## config.mk

```make
export PLATFORM = ihp-sg13g2
export DESIGN_NAME = uart_key_rx_flat
export DESIGN_NICKNAME = d
export VERILOG_FILES = /design/src/rtl/uart_pkg.sv /design/src/rtl/uart_key_rx_if.sv /design/src/rtl/uart_baud_tick.sv /design/src/rtl/uart_key_rx.sv /design/src/flat_wrapper.sv
export SDC_FILE = /design/constraint.sdc
export NUM_CORES = 1
export LEC_CHECK = 0
export ABC_AREA = 0
export BUFFER_PORTS_ARGS = -buffer_cell sg13g2_buf_2
export CORE_UTILIZATION = 40
export DETAILED_ROUTE_END_ITERATION = 8
export GPL_TIMING_DRIVEN = 0
export SYNTH_ARGS = -nofsm -noshare
export SYNTH_HDL_FRONTEND = slang
export SYNTH_HIERARCHICAL = 1
export SYNTH_SLANG_ARGS = --single-unit
```

## constraint.sdc

```tcl
create_clock -name clk_50M -period 1.35 [get_ports clk_50M]
set_clock_uncertainty 0.15 [all_clocks]
set_input_delay 0.27 -clock clk_50M [delete_from_list [all_inputs] [get_ports clk_50M]]
set_output_delay 0.27 -clock clk_50M [all_outputs]
set_load 0.02 [all_outputs]
```

## src/rtl/uart_pkg.sv

```systemverilog
// Shared types and constants for the UART key receiver.
// PARITY_EN: when defined, the FSM gains a PARITY state (even parity).
package uart_pkg;

   typedef enum logic [2:0] {
      ST_IDLE,
      ST_START,
      ST_DATA,
`ifdef PARITY_EN
      ST_PARITY,
`endif
      ST_STOP,
      ST_BREAK
   } uart_state_e;

   localparam logic [7:0] KEY_W      = 8'h57;
   localparam logic [7:0] KEY_A      = 8'h41;
   localparam logic [7:0] KEY_S      = 8'h53;
   localparam logic [7:0] KEY_D      = 8'h44;
   localparam logic [7:0] KEY_LC_OFS = 8'h20;

   localparam int unsigned DIR_W    = 0;
   localparam int unsigned DIR_A    = 1;
   localparam int unsigned DIR_S    = 2;
   localparam int unsigned DIR_D    = 3;
   localparam int unsigned DIR_BITS = 4;

   // Map a received key to a one-hot direction; unknown codes keep the current one.
   function automatic logic [DIR_BITS-1:0] key_decode(input logic [7:0] code,
                                                       input logic [DIR_BITS-1:0] cur);
      logic [DIR_BITS-1:0] d;
      d = cur;
      case (code)
         KEY_W, KEY_W + KEY_LC_OFS: begin d = '0; d[DIR_W] = 1'b1; end
         KEY_A, KEY_A + KEY_LC_OFS: begin d = '0; d[DIR_A] = 1'b1; end
         KEY_S, KEY_S + KEY_LC_OFS: begin d = '0; d[DIR_S] = 1'b1; end
         KEY_D, KEY_D + KEY_LC_OFS: begin d = '0; d[DIR_D] = 1'b1; end
         default: d = cur;
      endcase
      return d;
   endfunction

endpackage

```

## src/rtl/uart_key_rx_if.sv

```systemverilog
// Receiver-side bundle: serial input plus decoded payload, pulses and status.
interface uart_key_rx_if
   import uart_pkg::*;
#(
   parameter int unsigned DATA_BITS = 8
);
   logic                 rx;
   logic [DATA_BITS-1:0] data;
   logic                 data_valid;
   logic                 frame_err;
   logic                 parity_err;
   logic [DIR_BITS-1:0]  dir;
   logic                 busy;

   modport master (input rx, output data, data_valid, frame_err, parity_err, dir, busy);
   modport slave  (output rx, input data, data_valid, frame_err, parity_err, dir, busy);
endinterface

```

## src/rtl/uart_baud_tick.sv

```systemverilog
// Oversampling tick generator: one-cycle pulse every CLK_HZ/(BAUD*OVERSAMPLE) clocks.
module uart_baud_tick #(
   parameter int unsigned CLK_HZ     = 50_000_000,
   parameter int unsigned BAUD       = 9600,
   parameter int unsigned OVERSAMPLE = 16
) (
   input  logic clk_50M,
   input  logic rst_n,
   input  logic clr,
   output logic tick
);
   localparam int unsigned DIV = CLK_HZ / (BAUD * OVERSAMPLE);
   localparam int unsigned CW  = (DIV > 1) ? $clog2(DIV) : 1;
   localparam logic [CW-1:0] CNT_LAST = CW'(DIV - 1);

   logic [CW-1:0] cnt;

   // Divider counter; clr holds it at zero so each frame starts on a fresh period.
   always_ff @(posedge clk_50M or negedge rst_n) begin
      if (!rst_n) begin
         cnt  <= '0;
         tick <= 1'b0;
      end else if (clr) begin
         cnt  <= '0;
         tick <= 1'b0;
      end else if (cnt == CNT_LAST) begin
         cnt  <= '0;
         tick <= 1'b1;
      end else begin
         cnt  <= cnt + 1'b1;
         tick <= 1'b0;
      end
   end
endmodule

```

## src/rtl/uart_key_rx.sv

```systemverilog
// Oversampled UART receiver with glitch rejection, framing check and WASD decoder.
// PARITY_EN: when defined, an even-parity bit precedes the stop bit and parity_err is live.
module uart_key_rx
   import uart_pkg::*;
#(
   parameter int unsigned CLK_HZ     = 50_000_000,
   parameter int unsigned BAUD       = 9600,
   parameter int unsigned OVERSAMPLE = 16,
   parameter int unsigned DATA_BITS  = 8
) (
   input  logic           clk_50M,
   input  logic           rst_n,
   uart_key_rx_if.master  bus
);
   localparam int unsigned TCW = $clog2(OVERSAMPLE);
   localparam int unsigned BCW = $clog2(DATA_BITS);
   localparam logic [TCW-1:0] HALF_LAST = TCW'(OVERSAMPLE / 2 - 1);
   localparam logic [TCW-1:0] FULL_LAST = TCW'(OVERSAMPLE - 1);
   localparam logic [BCW-1:0] BIT_LAST  = BCW'(DATA_BITS - 1);
`ifdef PARITY_EN
   localparam bit PAR_EN = 1'b1;
`else
   localparam bit PAR_EN = 1'b0;
`endif

   logic [1:0]           rx_sync;
   logic                 rxs;
   uart_state_e          state, state_nxt;
   logic [TCW-1:0]       tcnt, tcnt_nxt;
   logic [BCW-1:0]       bcnt, bcnt_nxt;
   logic [DATA_BITS-1:0] shreg, shreg_nxt, data_q, data_nxt;
   logic                 par_q, par_nxt, par_bad;
   logic                 dv_q, dv_nxt, fe_q, fe_nxt, pe_q, pe_nxt, busy_q;
   logic [DIR_BITS-1:0]  dir_q, dir_nxt;
   logic                 tick, tick_clr;

   // Two-flop synchroniser, idles high.
   always_ff @(posedge clk_50M or negedge rst_n) begin
      if (!rst_n) rx_sync <= 2'b11;
      else        rx_sync <= {rx_sync[0], bus.rx};
   end
   assign rxs = rx_sync[1];

   assign tick_clr = (state == ST_IDLE);
   assign par_bad  = PAR_EN & par_q;

   uart_baud_tick #(
      .CLK_HZ     (CLK_HZ),
      .BAUD       (BAUD),
      .OVERSAMPLE (OVERSAMPLE)
   ) u_tick (
      .clk_50M (clk_50M),
      .rst_n   (rst_n),
      .clr     (tick_clr),
      .tick    (tick)
   );

   // Next-state, shift/parity accumulation, result pulses and key decode.
   always_comb begin
      state_nxt = state;
      tcnt_nxt  = tcnt;
      bcnt_nxt  = bcnt;
      shreg_nxt = shreg;
      par_nxt   = par_q;
      data_nxt  = data_q;
      dv_nxt    = 1'b0;
      fe_nxt    = 1'b0;
      pe_nxt    = 1'b0;
      dir_nxt   = dir_q;
      if (dv_q) dir_nxt = key_decode(8'(data_q), dir_q);

      unique case (state)
         ST_IDLE: begin
            tcnt_nxt = '0;
            bcnt_nxt = '0;
            par_nxt  = 1'b0;
            if (!rxs) state_nxt = ST_START;
         end
         ST_START: if (tick) begin
            if (tcnt == HALF_LAST) begin
               tcnt_nxt  = '0;
               state_nxt = rxs ? ST_IDLE : ST_DATA;
            end else begin
               tcnt_nxt = tcnt + 1'b1;
            end
         end
         ST_DATA: if (tick) begin
            if (tcnt == FULL_LAST) begin
               tcnt_nxt  = '0;
               shreg_nxt = {rxs, shreg[DATA_BITS-1:1]};
               par_nxt   = par_q ^ rxs;
               bcnt_nxt  = bcnt + 1'b1;
               if (bcnt == BIT_LAST) begin
`ifdef PARITY_EN
                  state_nxt = ST_PARITY;
`else
                  state_nxt = ST_STOP;
`endif
               end
            end else begin
               tcnt_nxt = tcnt + 1'b1;
            end
         end
`ifdef PARITY_EN
         ST_PARITY: if (tick) begin
            if (tcnt == FULL_LAST) begin
               tcnt_nxt  = '0;
               par_nxt   = par_q ^ rxs;
               state_nxt = ST_STOP;
            end else begin
               tcnt_nxt = tcnt + 1'b1;
            end
         end
`endif
         ST_STOP: if (tick) begin
            if (tcnt == FULL_LAST) begin
               tcnt_nxt = '0;
               if (!rxs) begin
                  fe_nxt    = 1'b1;
                  state_nxt = ST_BREAK;
               end else begin
                  state_nxt = ST_IDLE;
                  if (par_bad) begin
                     pe_nxt = 1'b1;
                  end else begin
                     data_nxt = shreg;
                     dv_nxt   = 1'b1;
                  end
               end
            end else begin
               tcnt_nxt = tcnt + 1'b1;
            end
         end
         ST_BREAK: if (rxs) state_nxt = ST_IDLE;
         default: state_nxt = ST_IDLE;
      endcase
   end

   // State and output registers.
   always_ff @(posedge clk_50M or negedge rst_n) begin
      if (!rst_n) begin
         state  <= ST_IDLE;
         tcnt   <= '0;
         bcnt   <= '0;
         shreg  <= '0;
         par_q  <= 1'b0;
         data_q <= '0;
         dv_q   <= 1'b0;
         fe_q   <= 1'b0;
         pe_q   <= 1'b0;
         dir_q  <= '0;
         busy_q <= 1'b0;
      end else begin
         state  <= state_nxt;
         tcnt   <= tcnt_nxt;
         bcnt   <= bcnt_nxt;
         shreg  <= shreg_nxt;
         par_q  <= par_nxt;
         data_q <= data_nxt;
         dv_q   <= dv_nxt;
         fe_q   <= fe_nxt;
         pe_q   <= pe_nxt;
         dir_q  <= dir_nxt;
         busy_q <= (state_nxt != ST_IDLE);
      end
   end

   assign bus.data       = data_q;
   assign bus.data_valid = dv_q;
   assign bus.frame_err  = fe_q;
   assign bus.parity_err = pe_q;
   assign bus.dir        = dir_q;
   assign bus.busy       = busy_q;
endmodule

```

## src/flat_wrapper.sv

```systemverilog
// flat-port wrapper written by rule: the top's interface ports become plain ports
module uart_key_rx_flat import uart_pkg::*;
#(
   parameter int unsigned CLK_HZ     = 50_000_000,
   parameter int unsigned BAUD       = 9600,
   parameter int unsigned OVERSAMPLE = 16,
   parameter int unsigned DATA_BITS  = 8
)
  (clk_50M, rst_n, bus_rx, bus_data, bus_data_valid, bus_frame_err, bus_parity_err, bus_dir, bus_busy);
  uart_key_rx_if #(.DATA_BITS(DATA_BITS)) bus_i ();
  input  logic clk_50M;
  input  logic rst_n;
  input wire logic [$bits(bus_i.rx)-1:0] bus_rx;
  output wire logic [$bits(bus_i.data)-1:0] bus_data;
  output wire logic [$bits(bus_i.data_valid)-1:0] bus_data_valid;
  output wire logic [$bits(bus_i.frame_err)-1:0] bus_frame_err;
  output wire logic [$bits(bus_i.parity_err)-1:0] bus_parity_err;
  output wire logic [$bits(bus_i.dir)-1:0] bus_dir;
  output wire logic [$bits(bus_i.busy)-1:0] bus_busy;
  assign bus_i.rx = bus_rx;
  assign bus_data = bus_i.data;
  assign bus_data_valid = bus_i.data_valid;
  assign bus_frame_err = bus_i.frame_err;
  assign bus_parity_err = bus_i.parity_err;
  assign bus_dir = bus_i.dir;
  assign bus_busy = bus_i.busy;
  uart_key_rx #(.CLK_HZ(CLK_HZ), .BAUD(BAUD), .OVERSAMPLE(OVERSAMPLE), .DATA_BITS(DATA_BITS)) u_core (.clk_50M(clk_50M), .rst_n(rst_n), .bus(bus_i));
endmodule
```

==> impl_metrics.py, run 1 <==
metrics = {
    "floorplanning": {
        "die_w_um": 134,
        "io_pins": 19,
        "tapCellCount": 0,
        "num_rows": 25,
        "die_area_um2": 17900,
        "coreArea_um2": 9300,
        "start_util_pct": 42.1,
        "die_h_um": 134,
    },
    "sta": {
        "relSlewSlack_pct": 89.2,
        "hold_violations": 0,
        "fin_crit_sh_pct": 93.4,
        "fmax_ghz": 0.793,
        "setup_viol": 0,
        "min_period_ns": 1.26,
        "rsz0062_at_grt": "false",
        "drv_fanout": 0,
        "setup_ws_ns": 0.0885,
        "worst_slew_pin_slew_ns": 0.271,
        "slew_violations": 0,
    },
    "routing": {
        "avgRoutedWirePerCell_um": 23.4,
        "routedLengthmetal2_um": 3270,
        "route.detailed.drc": 0,
        "viasPerCell": 6.35,
        "vias": 1665,
        "first_pass_iters": 4,
        "final_antenna_net_count": 0,
        "routed_wl_um": 6130,
        "wl_metal3_um": 2750,
        "drt_iter0_drc": 229,
        "metal4RoutedLength_um": 113,
    },
    "placement": {
        "placedCellCount": 246,
        "dp_hpwl_um": 4400,
        "place.gp.congestion": 0.454,
        "portBuffers": 17,
        "dp_worst_setup_slack_ns": -0.250,
    },
    "synthesis": {
        "yosysUniqueCellTypes": 30,
        "yosys_warnings": 5,
        "synth-seq-cells": 45,
        "synth_top_area_share_pct": 56.4,
        "seq_area_frac_synth_pct": 56.4,
        "ys_top_cells_by_area": "dfrbpq_1, mux2_1, o21ai_1",
        "syn_avg_cell_area_um2": 18.5,
        "syn_inst": 212,
        "synth_top_area_cell": "dfrbpq_1",
        "syn_nets": 215,
        "syn-cell-area_um2": 3910,
    },
    "grt": {
        "grt_usage_pct": 5.11,
        "antenna_found_initial": 0,
        "grt_pass1_wl_um": 10100,
        "grt_pass1_vias": 1674,
        "grt_max_degree": 9,
        "gr-total-overflow": 0,
    },
    "critical_path": {
        "crit_fanout": 8,
        "cp-end-kind": "flop",
        "crit_required_ns": 1.30,
        "cp.arrival_ns": 1.21,
        "r2r_setup_slack_ns": 0.09,
        "r2r_start": "u_core/state[0]$_DFF_PN0_",
        "crit_type": "flop to flop",
        "rr_worst_depth": 7,
        "reg2reg_to": "u_core/u_tick/cnt[0]$_DFF_PN0_",
        "startpoint_type": "flop",
    },
    "finish": {
        "fin_nets": 264,
        "regArea_um2": 2210,
        "area_growth_pct": 12.7,
        "fill_cells": 547,
        "layout-drive-gt1-share_pct": 15.3,
        "final_cells": 262,
        "diodes": 0,
        "multiInputGateArea_um2": 1550,
    },
    "clock_tree": {
        "htree_levels": 3,
        "cts.sinks": 45,
        "cts_made_buffers": 9,
        "root_buffer": "buf_4",
        "clk_path_buf_depth": 2,
        "clk_latency_ns": 0.24,
        "clk_pin_slew_worst_paths_ns": 0.05,
        "cts_tree": "done",
    },
    "flow_run": {
        "maxCapViolCount": 0,
    },
    "pwr": {
        "p_leak_uw": 0.324,
        "irDropWorstVdd_v": 0.00388,
        "total_power_uw": 2660,
        "p_per_area_nw_per_um2": 603,
    },
    "min_path": {
        "hold_class": "flop to flop",
        "hold_path_depth": 0,
        "holdPathEnd": "u_core/rx_sync[1]$_DFF_PN1_",
        "worstHoldStart": "u_core/rx_sync[0]$_DFF_PN1_",
    },
    "run_status": {
        "outcome": "complete, no violations",
    },
}
cell usage after synthesis:
master and n:
a21o_1 2, a21oi_1 9, a221oi_1 5, a22oi_1 3
and2_1 3, and4_1 1, buf_1 9, buf_4 2
dfrbpq_1 45, inv_1 11, mux2_1 17, nand2_1 17
nand2b_1 2, nand3_1 11, nand3b_1 1, nand4_1 9
nor2_1 14, nor2b_1 4, nor3_1 5, nor4_1 1
nor4_2 1, o21ai_1 22, or2_1 4, or2_2 1
or3_1 3, or3_2 2, or4_1 2, tielo 1
xnor2_1 3, xor2_1 2
power breakdown:
| group | total, uW | internal [uW] | switching [uW] |
|---|---|---|---|
| Combinational | 175 | 84.1 | 90.5 |
| Sequential | 1950 | 1890 | 54.9 |
| Clock | 538 | 251 | 287 |
worst max path at each step:
stage	cells after the start	end	slack [ns]	from
after detailed placement	3	u_core/bus.data[1]$_DFFE_PN0P_	-0.25	u_core/u_tick/tick$_DFF_PN0_
after global routing	7	u_core/u_tick/cnt[8]$_DFF_PN0_	0.003	u_core/state[0]$_DFF_PN0_
final	7	u_core/u_tick/cnt[0]$_DFF_PN0_	0.09	u_core/state[0]$_DFF_PN0_
after global placement	3	u_core/bus.data[6]$_DFFE_PN0P_	-0.24	u_core/u_tick/tick$_DFF_PN0_
after floorplan	3	u_core/bus.data[4]$_DFFE_PN0P_	0.005	u_core/u_tick/tick$_DFF_PN0_
after CTS	7	u_core/u_tick/cnt[0]$_DFF_PN0_	0.05	u_core/state[0]$_DFF_PN0_
routing by layer:
metal	track usage, %	up-vias	share of wire (%)
Metal2	13.2	747	53
Metal3	7.89	31	45
Metal1	-	887	-
Metal5	0	-	0
Metal4	0	0	1.8
placed cells by master (no fill, tap or decap), types with 3 or more instances in the layout:
cell	synthesis	final
dfrbpq_1	45	44
buf_1	9	23
o21ai_1	22	22
buf_2	0	21
nand2_1	17	17
mux2_1	17	17
inv_1	11	14
nor2_1	14	14
buf_4	2	12
nand3_1	11	11
nand4_1	9	9
a21oi_1	9	9
a221oi_1	5	5
nor3_1	5	5
or2_1	4	4
nor2b_1	4	4
and2_1	3	3
a22oi_1	3	3
xnor2_1	3	3
or3_1	3	3
what timing repair did:
action / CTS / global route
hold buffers: 1 / 0
setup buffers: 2 / 2
gates cloned: 0 / 0
setup endpoints to repair: 15 / 19
pin swaps: 2 / 0
hold endpoints to repair: 1 / 0
gates resized for setup: 2 / 4
layout make-up:
cell class,instances,area share (%)
clock inverters,3,0.370
repair buffers,39,8.02
tie cells,1,0.165
clock buffers,9,2.96
multi-input cells,144,35.1
inverters,11,1.36
flip-flops and latches,45,50.0
plain buffers,10,1.98
sequential cells by signal (all words and copies together), names as in the netlist:
name                   count
u_core/bus.busy            1
u_core/shreg               8
u_core/bcnt                3
u_core/u_tick/tick         1
u_core/rx_sync             2
u_core/state               3
u_core/bus.data            8
u_core/tcnt                4
u_core/bus.frame_err       1
u_core/u_tick/cnt          9
u_core/bus.dir             4
u_core/bus.data_valid      1
per-stage QoR:
stage,cell area (um^2),TNS (ns),hold slack [ns],util [%]
after CTS,4380,0,0.0498,47.1
after floorplan,3910,0,0.0336,-
final,4410,0,0.0489,47.4
after global placement,4070,-1.99,0.0398,43.7
after detailed placement,4190,-2.60,0.0452,45.1
after global routing,4410,0,0.0595,47.4
worst max-delay path: stages, from the launching register on:
cell,delay [ns]
dfrbpq_1,0.22
buf_1,0.11
buf_1,0.16
or2_1,0.14
nor2_1,0.05
buf_4,0.09
buf_2,0.11
nor3_1,0.11
kinds of logic after synthesis:
family,Yosys count,synth area share [%]
AO/OA/AOI/OAI,41,10.5
XOR/XNOR,5,1.86
buffers and inverters,22,3.94
flip-flops,45,56.4
multiplexers,17,7.89
other,1,0.186
AND/OR/NAND/NOR,81,19.2
No activity file was read; power rests on OpenSTA's default activity.
==> run 2: changes to the inputs <==
--- a/config.mk
+++ b/config.mk
@@ -7,6 +7,7 @@
 export LEC_CHECK = 0
 export ABC_AREA = 0
 export BUFFER_PORTS_ARGS = -buffer_cell sg13g2_buf_2
+export CORE_ASPECT_RATIO = 1.4
 export CORE_UTILIZATION = 40
 export DETAILED_ROUTE_END_ITERATION = 8
 export GPL_TIMING_DRIVEN = 0
==> impl_metrics.py, run 2 (synthesized netlist as in run 1, its figures left out) <==
metrics = {
    "clock_tree": {
        "cts_tree": "done",
        "cts_made_buffers": 9,
        "clk_path_buf_depth": 2,
        "root_buffer": "buf_4",
        "clk_pin_slew_worst_paths_ns": 0.04,
        "cts.sinks": 45,
        "clk_latency_ns": 0.23,
        "htree_levels": 3,
    },
    "finish": {
        "mostFrequentLayoutCells": "dfrbpq_1, buf_1, buf_2, o21ai_1",
        "layout-drive-gt1-share_pct": 15.2,
        "regMostFlops": "u_core/u_tick/cnt",
        "largest_reg_flops": 9,
        "fin_nets": 266,
        "area_growth_pct": 13.1,
        "diodes": 0,
        "final_cells": 264,
        "final_common_cell": "dfrbpq_1",
        "utilization_pct": 47.0,
        "stdcell_area_um2": 4420,
    },
    "critical_path": {
        "cp-end-kind": "flop",
        "crit_fanout": 7,
        "crit_required_ns": 1.31,
        "crit_type": "flop to flop",
        "startpoint_type": "flop",
        "cp.arrival_ns": 1.23,
    },
    "flow_run": {
        "maxCapViolCount": 0,
    },
    "sta": {
        "drv_fanout": 0,
        "fmax_ghz": 0.788,
        "worst_slew_pin_slew_ns": 0.254,
        "relSlewSlack_pct": 89.9,
        "setup_ws_ns": 0.0808,
        "hold_violations": 0,
        "slew_violations": 0,
        "setup_viol": 0,
        "rsz0062_at_grt": "false",
        "fin_crit_sh_pct": 94.0,
        "min_period_ns": 1.27,
    },
    "placement": {
        "dp_hpwl_um": 4670,
        "postPlaceCellArea_um2": 4200,
        "placedCellCount": 247,
        "place.gp.congestion": 0.453,
        "dp_worst_setup_slack_ns": -0.240,
        "portBuffers": 17,
    },
    "floorplanning": {
        "start_util_pct": 41.5,
        "num_rows": 30,
        "die_h_um": 152,
        "die_w_um": 119,
        "io_pins": 19,
        "tapCellCount": 0,
        "coreArea_um2": 9420,
        "die_area_um2": 18000,
    },
    "routing": {
        "viasPerCell": 6.44,
        "routed_wl_um": 6250,
        "drt_iter0_drc": 138,
        "final_antenna_net_count": 0,
        "route.detailed.drc": 0,
        "first_pass_iters": 4,
        "avgRoutedWirePerCell_um": 23.7,
        "vias": 1700,
    },
    "pwr": {
        "switchingPower_uw": 433,
        "share_comb_of_total_power_pct": 6.7,
        "p_clk_share_pct": 20.0,
        "p_leak_uw": 0.331,
        "swShare_pct": 16.3,
        "total_power_uw": 2660,
        "seqPwrFrac_pct": 73.3,
        "intPower_uw": 2230,
        "irDropWorstVdd_v": 0.00439,
        "p_per_area_nw_per_um2": 602,
    },
    "grt": {
        "antenna_found_initial": 0,
        "grt_pass1_vias": 1687,
        "gr-total-overflow": 0,
        "grt_pass1_wl_um": 10400,
        "grt_usage_pct": 5.14,
        "grt_max_degree": 9,
    },
    "min_path": {
        "hold_class": "flop to flop",
    },
    "run_status": {
        "outcome": "complete, no violations",
    },
}
## run 2: cell types whose count changed in the layout (fill, tap and decap cells not counted)
cell,delta
buf_2,+1
buf_1,+1
dfrbpq_2,-1
dfrbpq_1,+1
## run 2: per-stage QoR
| stage | hold WS (ns) | TNS [ns] |
|---|---|---|
| 2_1_floorplan | 0.0336 | 0 |
| 3_3_place_gp | 0.0360 | -1.61 |
| 3_5_place_dp | 0.0430 | -2.19 |
| 4_1_cts | 0.0550 | 0 |
| 5_1_grt | 0.0605 | 0 |
| 6_report | 0.0529 | 0 |
## run 2: final timing paths
kind	cells past startpoint	start	slack, ns	end
max	5	u_core/tcnt[0]$_DFFE_PN0P_	0.08	u_core/bcnt[2]$_DFFE_PN0P_
min	0	u_core/rx_sync[0]$_DFF_PN1_	0.05	u_core/rx_sync[1]$_DFF_PN1_
max reg2reg	5	u_core/tcnt[0]$_DFFE_PN0P_	0.08	u_core/bcnt[2]$_DFFE_PN0P_
min reg2reg	0	u_core/rx_sync[0]$_DFF_PN1_	0.05	u_core/rx_sync[1]$_DFF_PN1_
max in group asynchronous	3	rst_n	0.51	u_core/bus.busy$_DFF_PN0_
min in group asynchronous	2	rst_n	0.24	u_core/tcnt[2]$_DFFE_PN0P_
## run 2: final cells by class
| cell class | instances | area, um^2 |
|---|---|---|
| fill | 553 | 4990 |
| sequential | 45 | 2200 |
| multi-input combinational | 144 | 1550 |
| timing repair buffer | 41 | 370 |
| clock buffer | 9 | 131 |
| buffer | 10 | 87.1 |
| inverter | 11 | 59.9 |
| clock inverter | 3 | 16.3 |
| tie | 1 | 7.26 |
## run 2: critical path: stages, from the launching register on
cell and delay (ns):
dfrbpq_1 0.25, and4_2 0.24, buf_2 0.11, nand4_1 0.14, mux2_1 0.16, a21o_1 0.11
## run 2: repair_timing
item / 4_1_cts / 5_1_grt
hold endpoints to repair: 1 / 0
setup endpoints to repair: 15 / 23
pin swaps: 1 / 2
hold buffers: 1 / 0
setup buffers: 1 / 4
gates resized for setup: 1 / 4
## run 2: power groups by stage
stage | clock network (uW) | registers (uW) | logic (uW)
2_1_floorplan | 0 | 1960 | 125
3_3_place_gp | 0 | 1970 | 161
3_5_place_dp | 0 | 1970 | 177
4_1_cts | 551 | 1950 | 181
5_1_grt | 613 | 1960 | 203
6_report | 532 | 1950 | 180
## run 2: per-layer routing
layer   wire (um)  vias up  share of wire [%]  track usage (%)
Metal1          -      887                  -                -
Metal2       3520      782                 56             14.2
Metal3       2560       31                 41             7.15
Metal4        170        0                2.7                0
Metal5          0        -                  0                0
==> run 3: changes to the inputs <==
--- a/config.mk
+++ b/config.mk
@@ -7,8 +7,9 @@
 export LEC_CHECK = 0
 export ABC_AREA = 0
 export BUFFER_PORTS_ARGS = -buffer_cell sg13g2_buf_2
-export CORE_ASPECT_RATIO = 1.4
+export CORE_ASPECT_RATIO = 1.5
 export CORE_UTILIZATION = 40
+export CTS_BUF_LIST = sg13g2_buf_4
 export DETAILED_ROUTE_END_ITERATION = 8
 export GPL_TIMING_DRIVEN = 0
 export SYNTH_ARGS = -nofsm -noshare
==> impl_metrics.py, run 3 (synthesized netlist as in run 1, its figures left out) <==
metrics = {
    "run_status": {
        "outcome": "complete, no violations",
    },
    "routing": {
        "drt_iter0_drc": 81,
        "routed_wl_um": 6140,
        "route.detailed.drc": 0,
        "final_antenna_net_count": 0,
        "first_pass_iters": 4,
        "vias": 1684,
        "avgRoutedWirePerCell_um": 23.3,
        "viasPerCell": 6.38,
    },
    "clock_tree": {
        "cts.sinks": 45,
        "cts_tree": "done",
        "clk_pin_slew_worst_paths_ns": 0.05,
        "root_buffer": "buf_4",
        "clk_path_buf_depth": 2,
        "clk_latency_ns": 0.23,
        "cts_made_buffers": 9,
        "htree_levels": 3,
    },
    "sta": {
        "min_period_ns": 1.26,
        "relSlewSlack_pct": 88.2,
        "drv_fanout": 0,
        "worst_slew_pin_slew_ns": 0.295,
        "rsz0062_at_grt": "false",
        "hold_violations": 0,
        "fmax_ghz": 0.796,
        "fin_crit_sh_pct": 93.1,
        "tns_ns": 0,
        "setup_viol": 0,
        "hold_ws_ns": 0.0475,
        "slew_violations": 0,
    },
    "finish": {
        "layout-drive-gt1-share_pct": 14.4,
        "diodes": 0,
        "largest_reg_flops": 9,
        "regMostFlops": "u_core/u_tick/cnt",
        "final_cells": 264,
        "mostFrequentLayoutCells": "dfrbpq_1, buf_1, o21ai_1",
        "area_growth_pct": 13.0,
        "fin_nets": 266,
        "final_common_cell": "dfrbpq_1",
        "stdcell_area_um2": 4420,
    },
    "critical_path": {
        "crit_required_ns": 1.30,
        "crit_type": "flop to flop",
        "r2r_start": "u_core/state[0]$_DFF_PN0_",
        "crit_fanout": 8,
        "r2r_setup_slack_ns": 0.09,
        "rr_worst_depth": 7,
        "startpoint_type": "flop",
        "reg2reg_to": "u_core/u_tick/cnt[2]$_DFF_PN0_",
        "cp-end-kind": "flop",
        "cp.arrival_ns": 1.21,
    },
    "min_path": {
        "holdPathEnd": "u_core/rx_sync[1]$_DFF_PN1_",
        "hold_class": "flop to flop",
        "hold_path_depth": 0,
        "worstHoldStart": "u_core/rx_sync[0]$_DFF_PN1_",
    },
    "placement": {
        "portBuffers": 17,
        "postPlaceCellArea_um2": 4200,
        "placedCellCount": 247,
        "dp_hpwl_um": 4490,
        "place.gp.congestion": 0.477,
    },
    "floorplanning": {
        "num_rows": 31,
        "io_pins": 19,
        "die_w_um": 116,
        "die_area_um2": 18100,
        "start_util_pct": 41.6,
        "die_h_um": 156,
        "coreArea_um2": 9390,
        "tapCellCount": 0,
    },
    "grt": {
        "grt_pass1_wl_um": 10200,
        "grt_max_degree": 9,
        "grt_usage_pct": 5.11,
        "gr-total-overflow": 0,
        "antenna_found_initial": 0,
        "grt_pass1_vias": 1628,
    },
    "pwr": {
        "irDropWorstVdd_v": 0.00299,
        "p_per_area_nw_per_um2": 603,
        "p_leak_uw": 0.330,
    },
    "flow_run": {
        "maxCapViolCount": 0,
    },
}
[run 3: worst max-delay path by stage]
stage | startpoint | end | slack (ns) | cells after the start
6_report | u_core/state[0]$_DFF_PN0_ | u_core/u_tick/cnt[2]$_DFF_PN0_ | 0.09 | 7
5_1_grt | u_core/state[2]$_DFF_PN0_ | u_core/u_tick/cnt[2]$_DFF_PN0_ | 0.008 | 6
4_1_cts | u_core/u_tick/tick$_DFF_PN0_ | u_core/state[0]$_DFF_PN0_ | 0.02 | 6
3_5_place_dp | u_core/u_tick/tick$_DFF_PN0_ | u_core/bus.data[5]$_DFFE_PN0P_ | -0.25 | 3
3_3_place_gp | u_core/u_tick/tick$_DFF_PN0_ | u_core/bus.data[5]$_DFFE_PN0P_ | -0.22 | 3
2_1_floorplan | u_core/u_tick/tick$_DFF_PN0_ | u_core/bus.data[4]$_DFFE_PN0P_ | 0.005 | 3
[run 3: final cells by class]
type	instances	area (um^2)
buffer	10	87.1
fill	557	4970
clock inverter	3	16.3
timing repair buffer	41	365
tie	1	7.26
clock buffer	9	131
sequential	45	2210
multi-input combinational	144	1550
inverter	11	59.9
[run 3: report_power, final]
part / switching [uW] / internal (uW) / total, uW
registers: 57.9 / 1890 / 1950
clock network: 287 / 252 / 539
logic: 91.4 / 84.4 / 176
total: 436 / 2230 / 2670
[run 3: repair_timing]
action,CTS,global route
gates resized for setup,2,4
setup endpoints to repair,15,22
endpoints found under the hold margin,1,0
pin swaps,1,2
hold buffers,1,0
setup buffers,1,4
[run 3: per-layer routing]
metal / up-vias / wire, um / global-route usage (%)
Metal5: - / 0 / 0
Metal2: 772 / 3440 / 15.0
Metal1: 889 / - / -
Metal4: 0 / 162 / 0
Metal3: 23 / 2540 / 6.71
[run 3: worst max-delay path, cell delays in order, from the launching register on]
cell,delay (ns)
dfrbpq_1,0.21
buf_1,0.10
buf_2,0.12
or2_1,0.14
nor2_1,0.07
buf_4,0.10
buf_1,0.16
nor3_1,0.08
[run 3: metrics by stage]
| stage | util, % | worst slack, ns | power (uW) |
|---|---|---|---|
| floorplan | - | 0.00520 | 2090 |
| global placement | 43.3 | -0.219 | 2130 |
| detailed placement | 44.7 | -0.246 | 2150 |
| CTS | 46.6 | 0.0160 | 2680 |
| global route | 47.1 | 0.00840 | 2770 |
| finish | 47.1 | 0.0930 | 2670 |
